### src/rtl/lieat_ifu_fetch_q.sv
// lieat_ifu_fetch_q: sequential fetch issuer with an in-order queue of outstanding and buffered fetches
module lieat_ifu_fetch_q #(
    parameter int XLEN = 32,
    parameter int ILEN = 32,
    parameter int DEPTH = 2,
    parameter logic [XLEN-1:0] PC_RESET = 32'h8000_0000
) (
    input  logic                   clock,
    input  logic                   reset,
    input  logic                   flush_i,
    input  logic [XLEN-1:0]        flush_pc_i,
    input  logic                   redir_i,
    input  logic [XLEN-1:0]        redir_pc_i,
    input  logic                   hold_i,
    output logic                   req_o_valid,
    input  logic                   req_o_ready,
    output logic [XLEN-1:0]        req_o_pc,
    input  logic                   rsp_i_valid,
    input  logic [ILEN-1:0]        rsp_i_ir,
    output logic                   out_o_valid,
    input  logic                   out_o_ready,
    output logic [XLEN-1:0]        out_o_pc,
    output logic [ILEN-1:0]        out_o_ir,
    output logic [$clog2(DEPTH):0] occ_o
);
    localparam int AW = $clog2(DEPTH);
    localparam logic [AW:0] FULL = (AW+1)'(DEPTH);

    logic [XLEN-1:0]  pc_q [DEPTH];
    logic [ILEN-1:0]  ir_q [DEPTH];
    logic [DEPTH-1:0] filled_q, killed_q;
    logic [AW-1:0]    alloc_ptr, fill_ptr, head_ptr;
    logic [AW:0]      occ;
    logic [XLEN-1:0]  fpc;
    logic             rst_d, kill, req_fire, head_ok, drop, pop;

    always_comb begin
        kill        = flush_i | redir_i;
        req_o_pc    = flush_i ? flush_pc_i : redir_i ? redir_pc_i : fpc;
        req_o_valid = ~reset & ~rst_d & (occ < FULL) & (~hold_i | flush_i);
        req_fire    = req_o_valid & req_o_ready;
        head_ok     = ~reset & ~rst_d & (occ != '0) & filled_q[head_ptr];
        out_o_valid = head_ok & ~killed_q[head_ptr] & ~kill;
        drop        = head_ok & killed_q[head_ptr];
        pop         = drop | (out_o_valid & out_o_ready);
        out_o_pc    = pc_q[head_ptr];
        out_o_ir    = ir_q[head_ptr];
        occ_o       = occ;
    end

    // Kill marks every older entry; an entry allocated this cycle is re-cleared below.
    always_ff @(posedge clock) begin
        if (reset) begin
            rst_d     <= 1'b1;
            fpc       <= PC_RESET;
            alloc_ptr <= '0;
            fill_ptr  <= '0;
            head_ptr  <= '0;
            occ       <= '0;
            filled_q  <= '0;
            killed_q  <= '0;
        end else begin
            rst_d <= 1'b0;
            fpc   <= req_fire ? req_o_pc + XLEN'(4) : req_o_pc;
            occ   <= occ + (AW+1)'(req_fire) - (AW+1)'(pop);
            if (kill)
                killed_q <= '1;
            if (rsp_i_valid) begin
                filled_q[fill_ptr] <= 1'b1;
                ir_q[fill_ptr]     <= rsp_i_ir;
                fill_ptr           <= fill_ptr + AW'(1);
            end
            if (req_fire) begin
                pc_q[alloc_ptr]     <= req_o_pc;
                filled_q[alloc_ptr] <= 1'b0;
                killed_q[alloc_ptr] <= 1'b0;
                alloc_ptr           <= alloc_ptr + AW'(1);
            end
            if (pop)
                head_ptr <= head_ptr + AW'(1);
        end
    end
endmodule

### config.mk
export PLATFORM = asap7
export DESIGN_NAME = lieat_ifu_fetch_q
export DESIGN_NICKNAME = d
export VERILOG_FILES = /design/src/rtl/lieat_ifu_fetch_q.sv
export SDC_FILE = /design/constraint.sdc
export NUM_CORES = 1
export LEC_CHECK = 0
export BUFFER_PORTS_ARGS = -buffer_cell BUFx2_ASAP7_75t_R
export CAP_MARGIN = 20
export CORE_MARGIN = 0.5
export CORE_UTILIZATION = 50
export CORNER = TC
export CTS_BUF_LIST = BUFx8_ASAP7_75t_R
export CTS_CLUSTER_SIZE = 28
export DETAILED_ROUTE_END_ITERATION = 10
export GPL_TIMING_DRIVEN = 0
export PLACE_DENSITY = 0.79
export SYNTH_ARGS = -nofsm -noshare
export SYNTH_HDL_FRONTEND = slang
export SYNTH_SLANG_ARGS = --single-unit
export TNS_END_PERCENT = 1
### constraint.sdc
# times in ps, capacitances in fF
create_clock -name clock -period 625 [get_ports clock]
set_input_delay 93.75 -clock clock [delete_from_list [all_inputs] [get_ports clock]]
set_output_delay 93.75 -clock clock [all_outputs]
set_load 2 [all_outputs]
==> results.md, run 1 <==
* Sequential fraction of design power at 0.452
* CTS tree: built
* Top-area cell type share of the netlist area at 0.360
* Number of setup buffers added after CTS at 0
* Syn_area_per_cell at 0.120 µm²
* Hold Crit Class: input port to flip-flop
* Worst-margin pin slew at roughly 90 ps
* PostCTS Resize Cnt at 0
* # setup viols final at 0
* Pin count of the biggest net entering global routing at 18
* Slew margin rel. at 0.720
* Hold Vio Cnt, Final at 0
* CP startpoint kind: input port
* Internal cell power at a little under 700 µW
* Vias per cell at ~7.3
* CP startpoint: flush_i
* Total Power at 1000 µW
* Cell area power density at 6150 mW/mm²
* Seq/Total Area, Yosys at 0.360
* Count of warnings emitted by yosys at 1
* Clock share of power at 0.247
* Simple-Gate Fraction of Synth Area at 0.356
* Clk buf depth at 2
* Global-route wire length before repair at just under 5000 µm
* Share of cells above drive strength 1 at 0.375
* Overall Global Routing Usage at 0.128
* Grt total ovfl at 0
* Post-synth ARST share at 0
* Detailed placer's ending HPWL at between 2000 and 3000 µm
* Largest cells by area after synthesis: DFFHQNx1 36%, AO21x1 8.8%, NOR2x1 8.5%
* Logic pwr share at 0.301
* Syn Inst Count at 1158
* Initial core utilization at 0.507
* Cell Area, Synth at between 100 and 150 µm²
* Area share of fa/ha/maj cells after synthesis at 0
* CTS buffer count at 17
* Synth-to-layout area growth at 17.6%
* Largest family of logic cells by synthesized area: simple AND/OR/NAND/NOR gates
* Final Worst Setup Slack at around 210 ps
* Setup_tns at 0 ps
* Worst slack at placement at around 200 ps
* #FFs+latches synth at ~170
* Vias in the first global route at between 10000 and 15000
* Max Clock Freq at around 2.4 GHz
* Max Cap Viol at 0
* Leakage Power at between 0.1 and 0.15 µW
* Initial DRT Pass Iterations at 4
* Worst-path clk slew at 20 ps
* Crit path required time at approximately 530 ps
* Clk sinks at between 150 and 200
* Worst Skew at 6.23 ps
* Crit path time final at a little over 400 ps
* Routed wire length at 3310 µm
* CP arrival at around 320 ps
* Complex-gate fraction of the synthesized area at 0.192
* Core area at around 270 µm²
* Synth area leader: DFFHQNx1
* Setup CP Type: input port to output port
* Netlist cell types at 34
* Run status: finished clean
* Via total after detailed routing at 11000
* Final ANT Viol Nets at 0
* Die Ht at between 15 and 20 µm
* Chip width at 17.6 µm
* Die ar. at 311 µm²
* RSZ-0062 raised after global routing: no
* Port-buffer cells at 202
* RD Place Congestion at between 0.6 and 0.7
* IO Count at roughly 200
* CTS H-tree lvls at 4
* CTS root buf: BUFx8
* Net load switching power at approximately 320 µW
* CP endpoint kind: output port
* Routed wire per std cell at 2.18 µm
* Nets at around 1500
* Prevailing post-synth register cell: DFFHQNx1
* Worst-Skew Late Latency at 67 ps
* Period utilisation layout at 0.658
* Hold buffer count at cts at 0
* Max VDD drop at 3.04 mV
* FP Rows at 61
* HP Start: reset
* XOR/XNOR Fraction of Synth Area at 0.0104
* Critical R2R Launch: occ_o[1]
* Diode count at 0
* Fin. max-slew vios at 0
* Residual DRC count at 0
* Initial DRC Count at about 180
* Synthesized net count at 1262
* Worst-path fanout max at 10
* Switching share of power at 0.318
[state kept, by name, summed over array words and instances, names as in the netlist, named ones only]
| name | cells |
|---|---|
| occ_o | 2 |
| killed_q | 2 |
| pc_q | 64 |
| filled_q | 2 |
| rst_d | 1 |
| fill_ptr | 1 |
| ir_q | 64 |
| fpc | 32 |
| alloc_ptr | 1 |
| head_ptr | 1 |
[Yosys cell counts, types with 3 or more instances]
master and n:
AND2x2 84, AND3x1 42, AND4x1 30, AND5x1 14
AO21x1 140, AOI21x1 8, BUFx2 65, BUFx3 10
DFFHQNx1 171, INVx1 112, INVx2 6, NAND2x1 107
NOR2x1 134, NOR3x1 27, OA211x2 11, OA21x2 87
OA31x2 5, OAI21x1 6, OR2x2 3, OR3x1 34
OR4x1 25, OR5x1 14, XNOR2x2 8
[final timing paths]
| kind | endpoint | slack, ps | cells after the start |
|---|---|---|---|
| setup reg to reg | fpc[23] | 308 | 6 |
| hold / removal | rst_d | 30 | 1 |
| hold reg to reg | killed_q[0] | 58 | 1 |
| setup / recovery | req_o_pc[31] | 214 | 7 |
[per-layer routing]
layer  global-route usage  up-vias  wire length (µm)
M3                  0.263      829              1610
M4                 0.0306      136               429
M7                      0        -                 0
M6                      0        0                 2
M1                      -     4323                 -
M2                  0.299     5737              1180
M5                 0.0285        2                91
[power by group through the flow]
stage | clock [µW] | sequential, µW | combinational (µW)
3_5_place_dp | 0 | 466 | 300
6_report | 248 | 453 | 301
5_1_grt | 259 | 456 | 315
2_1_floorplan | 0 | 462 | 230
3_3_place_gp | 0 | 465 | 297
4_1_cts | 249 | 454 | 301
[final cells by class]
class                           count  area, µm²
Buffer                             78       6.17
Fill cell                        1503        110
Inverter                          118       5.25
Multi-Input combinational cell    791       77.2
Clock inverter                     15       3.06
Timing Repair Buffer              202       14.7
Sequential cell                   171       49.9
Tap cell                          122       3.56
Clock buffer                       17       2.97
[logic make-up (layout without fill, tap and decap cells)]
kind of cell,after synthesis,in the layout
AOI/OAI and AO/OA,264,264
xor gates and xnor gates,9,9
buffers and inverters,196,430
DFF,171,171
and+or+nand+nor,518,518
[stage by stage]
step	utilization	hold WS (ps)	std cells	area (µm²)
5_1_grt	0.596	27.3	1514	163
4_1_cts	0.596	29.3	1514	163
3_5_place_dp	0.574	58.0	1482	157
3_3_place_gp	0.574	58.0	1482	157
6_report	0.596	29.9	1514	163
2_1_floorplan	-	55.6	1158	139
[worst max-delay path, stage by stage]
cell	delay, ps
BUFx2	21
BUFx2	40
BUFx2	48
OR3x1	39
OAI21x1	17
INVx1	23
BUFx2	28
[cells in the final DEF (no fill, tap or decap), drive strengths merged, types with 11 or more instances in the layout]
cell / Yosys / layout
AND5: 15 / 15
OR5: 14 / 14
AND4: 30 / 30
OA21: 87 / 87
NAND2: 107 / 107
AND3: 42 / 42
OR4: 25 / 25
AO21: 140 / 140
BUF: 78 / 297
OA211: 11 / 11
AND2: 84 / 84
INV: 118 / 126
NOR3: 27 / 27
DFFHQN: 171 / 171
OR3: 35 / 35
NOR2: 134 / 134
Power figures use the tool's default switching activity.
==> inputs of run 2 (changes only) <==
clock period = 430 ps   (was 625 ps; I/O delays follow)
==> run 2 against run 1 <==
Power is 45% higher. Clock-buffer cell count unchanged. Flip-flop and latch count did not move. Largest cell class unchanged. Design area about the same.
==> results.md, run 2 (synthesis results as in run 1) <==
* # setup viols final at 0
* Vias in the first global route at ~10000
* Worst-Skew Late Latency at between 60 and 70 ps
* Critical R2R Launch: occ_o[1]
* Hold Vio Cnt, Final at 0
* Diode count at 0
* Total Power at 1460 µW
* Worst Hold Depth at 2
* Residual DRC count at 0
* Worst-path clk slew at 20 ps
* HP Start: reset
* Clk buf depth at 2
* CTS tree: built
* CP startpoint kind: input port
* Initial core utilization at 0.507
* Depth of the most critical reg-to-reg path at 6
* Initial DRT Pass Iterations at 5
* FF-to-FF End: fpc[23]
* Initial DRC Count at between 200 and 250
* Number of setup buffers added after CTS at 0
* Leakage Power at around 0.13 µW
* Worst slack at placement at roughly 34 ps
* Final ANT Viol Nets at 0
* Biggest regs: ir_q: 64 flops, pc_q: 64 flops, fpc: 32 flops
* Port-buffer cells at around 200
* Routed wire length at 3300 µm
* Most common cell after layout, fill and taps aside: BUFx2
* Hold_ws at approximately 18 ps
* Most frequent cells in the layout: 268 x BUFx2, 171 x DFFHQNx1, 140 x AO21x1
* Max VDD drop at about 4.4 mV
* Via total after detailed routing at about 11000
* Slew margin rel. at 0.719
* Total placed instance area at between 150 and 200 µm²
* Fin. max-slew vios at 0
* Die ar. at approximately 310 µm²
* Synth-to-layout area growth at 17.6%
* Hold Crit Class: input port to flip-flop
* CP endpoint kind: output port
* Chip width at around 18 µm
* Nets at 1484
* CTS root buf: BUFx8
* Die Ht at 17.6 µm
* Crit path required time at 366 ps
* CTS buffer count at 17
* Worst-path fanout max at 10
* Setup slack, reg-to-reg at 113 ps
* RSZ-0062 raised after global routing: no
* Fin area at between 150 and 200 µm²
* Worst Skew at ~6 ps
* Run status: finished clean
* Final Worst Setup Slack at 76.5 ps
* Hold buffer count at cts at 0
* Pin count of the biggest net entering global routing at 18
* Share of cells above drive strength 1 at 0.375
* Clk sinks at between 150 and 200
* Period utilisation layout at 0.822
* Crit path time final at roughly 350 ps
* Setup_tns at 0 ps
* Max Cap Viol at 0
* RD Place Congestion at slightly above 0.6
* CTS H-tree lvls at 4
* Overall Global Routing Usage at 0.128
* Cell area power density at 8940 mW/mm²
* Routed wire per std cell at between 2 and 2.5 µm
* Grt total ovfl at 0
* Core area at 273 µm²
* IO Count at roughly 200
* CP arrival at 289 ps
* Hold endpoint: rst_d
* Setup CP Type: input port to output port
* FP Rows at just over 60
* Vias per cell at ~7.3
* Global-route wire length before repair at 4960 µm
* PostCTS Resize Cnt at 0
* Detailed placer's ending HPWL at ~2600 µm
* Max Clock Freq at 2.83 GHz
* Worst-margin pin slew at around 90 ps
run 2: stage by stage:
stage               cells  utilization
global placement     1482        0.574
floorplan            1158            -
finish               1515        0.597
global route         1515        0.597
CTS                  1514        0.596
detailed placement   1482        0.574
run 2: final cells by class:
class / count / area [µm²]
Buffer: 78 / 6.17
Clock buffer: 17 / 2.97
Clock inverter: 15 / 3.06
Fill cell: 1505 / 110
Inverter: 118 / 5.25
Multi-Input combinational cell: 791 / 77.2
Sequential cell: 171 / 49.9
Tap cell: 122 / 3.56
Timing Repair Buffer: 203 / 14.8
run 2: worst max path at each step:
stage	to	slack, ps	from
floorplan	fpc[29]	88	redir_i
global route	req_o_pc[31]	68	flush_i
global placement	fpc[29]	37	flush_i
detailed placement	fpc[29]	34	flush_i
CTS	req_o_pc[31]	79	flush_i
finish	req_o_pc[31]	77	flush_i
run 2: power breakdown:
group          switching, µW  internal, µW  leakage (µW)
logic                    204           234        0.0850
registers               55.6           603        0.0390
clock network            203           157       0.00603
total                    462           994         0.130
run 2: per-layer routing:
metal,routed length (µm),global-route usage,vias to the layer above
M1,-,-,4325
M3,1600,0.263,828
M2,1170,0.299,5701
M4,440,0.0306,143
M6,0,0,0
M5,91,0.0285,2
M7,0,0,-
run 2: worst max-delay path: stages:
cell and delay (ps):
BUFx2 21, BUFx2 41, BUFx2 48, OR3x1 39, OAI21x1 16, INVx1 23
BUFx2 28
==> inputs of run 3 (changes only) <==
PLACE_DENSITY = 0.82   (was 0.79)
clock period = 320 ps   (was 430 ps; I/O delays follow)
==> run 3 against run 2 <==
Clock skew fell by 0.46 ps. Worst setup slack got worse by 72 ps. Critical path depth is 1 lower. Non-clock buffer count up 6. Critical endpoint is now fpc[29]. Largest cell class unchanged.
==> results.md, run 3 (synthesis results as in run 1) <==
* Max Clock Freq at roughly 3.2 GHz
* Grt total ovfl at 0
* Switching share of power at 0.317
* Worst-path clk slew at approximately 22 ps
* Share of cells above drive strength 1 at 0.380
* Worst Skew at roughly 5.5 ps
* Port-buffer cells at between 200 and 250
* Synth-to-layout area growth at 18.1%
* CTS tree: built
* Util after Layout at 0.599
* Nets at ~1500
* Worst-Skew Late Latency at 66 ps
* Fin area at about 160 µm²
* Die ar. at just over 300 µm²
* RSZ-0062 raised after global routing: yes
* Initial DRC Count at about 210
* Clk sinks at between 150 and 200
* Via total after detailed routing at 11300
* CTS buffer count at 17
* # setup viols final at 0
* Placed Cells at about 1500
* Core area at ~270 µm²
* IO Count at 204
* Worst-path fanout max at 9
* Hold Crit Class: input port to flip-flop
* Total placed instance area at approximately 160 µm²
* Number of setup buffers added after CTS at 0
* CP endpoint kind: flip-flop
* Initial DRT Pass Iterations at 4
* Biggest regs: ir_q: 64 flops, pc_q: 64 flops, fpc: 32 flops
* Sequential fraction of design power at 0.452
* Period utilisation layout at 0.986
* Crit path time final at ~320 ps
* Residual DRC count at 0
* Most frequent cells in the layout: 265 x BUFx2, 171 x DFFHQNx1, 140 x AO21x1
* Hold Vio Cnt, Final at 0
* Pin count of the biggest net entering global routing at 18
* Setup_tns at 0 ps
* Logic pwr share at 0.301
* Final ANT Viol Nets at 0
* Routed wire per std cell at roughly 2.2 µm
* CP arrival at ~370 ps
* Run status: finished clean
* Max Cap Viol at 0
* Hold_ws at approximately 1.9 ps
* Detailed placer's ending HPWL at approximately 2600 µm
* RD Place Congestion at between 0.6 and 0.7
* Overall Global Routing Usage at 0.130
* CTS H-tree lvls at 4
* CP startpoint kind: flip-flop
* Worst-margin pin slew at slightly below 90 ps
* Routed wire length at 3320 µm
* Cell area power density at ~12000 mW/mm²
* Vias in the first global route at around 10000
* Initial core utilization at 0.507
* Internal cell power at 1340 µW
* Vias per cell at ~7.4
* Filler-free cell count of the finished design at roughly 1500
* Clock share of power at 0.247
* Setup CP Type: flip-flop to flip-flop
* Global-route wire length before repair at 5070 µm
* Max VDD drop at between 6 and 7 mV
* Diode count at 0
* Leakage Power at 0.131 µW
* Die Ht at about 18 µm
* Slew margin rel. at 0.721
* Net load switching power at a little over 600 µW
* Clk buf depth at 2
* Fin. max-slew vios at 0
* Chip width at 17.6 µm
* FP Rows at between 60 and 70
* Crit path required time at around 370 ps
* CTS root buf: BUFx8
* Most common cell after layout, fill and taps aside: BUFx2
[run 3: worst max-delay path, cell delays in order, from the launching register on]
cell and delay [ps]:
DFFHQNx1 69, NAND2x1 14, AO21x1 28, OR3x2 49
OR5x1 72, OR5x1 57, OAI21x1 10
[run 3: layout make-up]
class	count	area, µm²
clock inverter	15	2.84
timing repair buffer	209	15.2
inverter	118	5.25
multi-input combinational	791	77.4
sequential	171	49.9
tap	122	3.56
clock buffer	17	2.97
fill	1414	110
buffer	78	6.44
[run 3: final timing paths]
check	end	cells past startpoint	slack, ps	from
worst max-delay path	fpc[29]	6	5	occ_o[1]
worst min-delay path	ir_q[0][11]	2	2	rsp_i_ir[11]
worst max register to register	fpc[29]	6	5	occ_o[1]
worst min register to register	filled_q[0]	1	61	filled_q[0]
[run 3: per-layer routing]
metal  up-vias  routed length (µm)  track usage
M5           0                 112       0.0318
M7           -                   0            0
M2        5854                1150        0.301
M6           0                   0            0
M1        4337                   -            -
M4         134                 443       0.0329
M3         949                1610        0.266
[run 3: through the flow]
stage | setup slack (ps) | total power (µW)
finish | 4.51 | 1960
detailed placement | -55.3 | 1500
CTS | -0.130 | 1960
floorplan | -2.14 | 1350
global placement | -54.2 | 1490
global route | -3.78 | 2010
[run 3: timing repair]
item / in CTS / in global routing
hold buffers: 1 / 6
gates resized for setup: 2 / 8
endpoints found under the setup margin: 20 / 59
pin swaps: 0 / 3
hold endpoints to repair: 1 / 8
[run 3: power by group through the flow]
| stage | registers, µW | logic, µW | clock network (µW) |
|---|---|---|---|
| after floorplan | 903 | 450 | 0 |
| after global placement | 907 | 582 | 0 |
| after detailed placement | 909 | 586 | 0 |
| after CTS | 886 | 589 | 486 |
| after global routing | 891 | 618 | 505 |
| final | 885 | 590 | 484 |
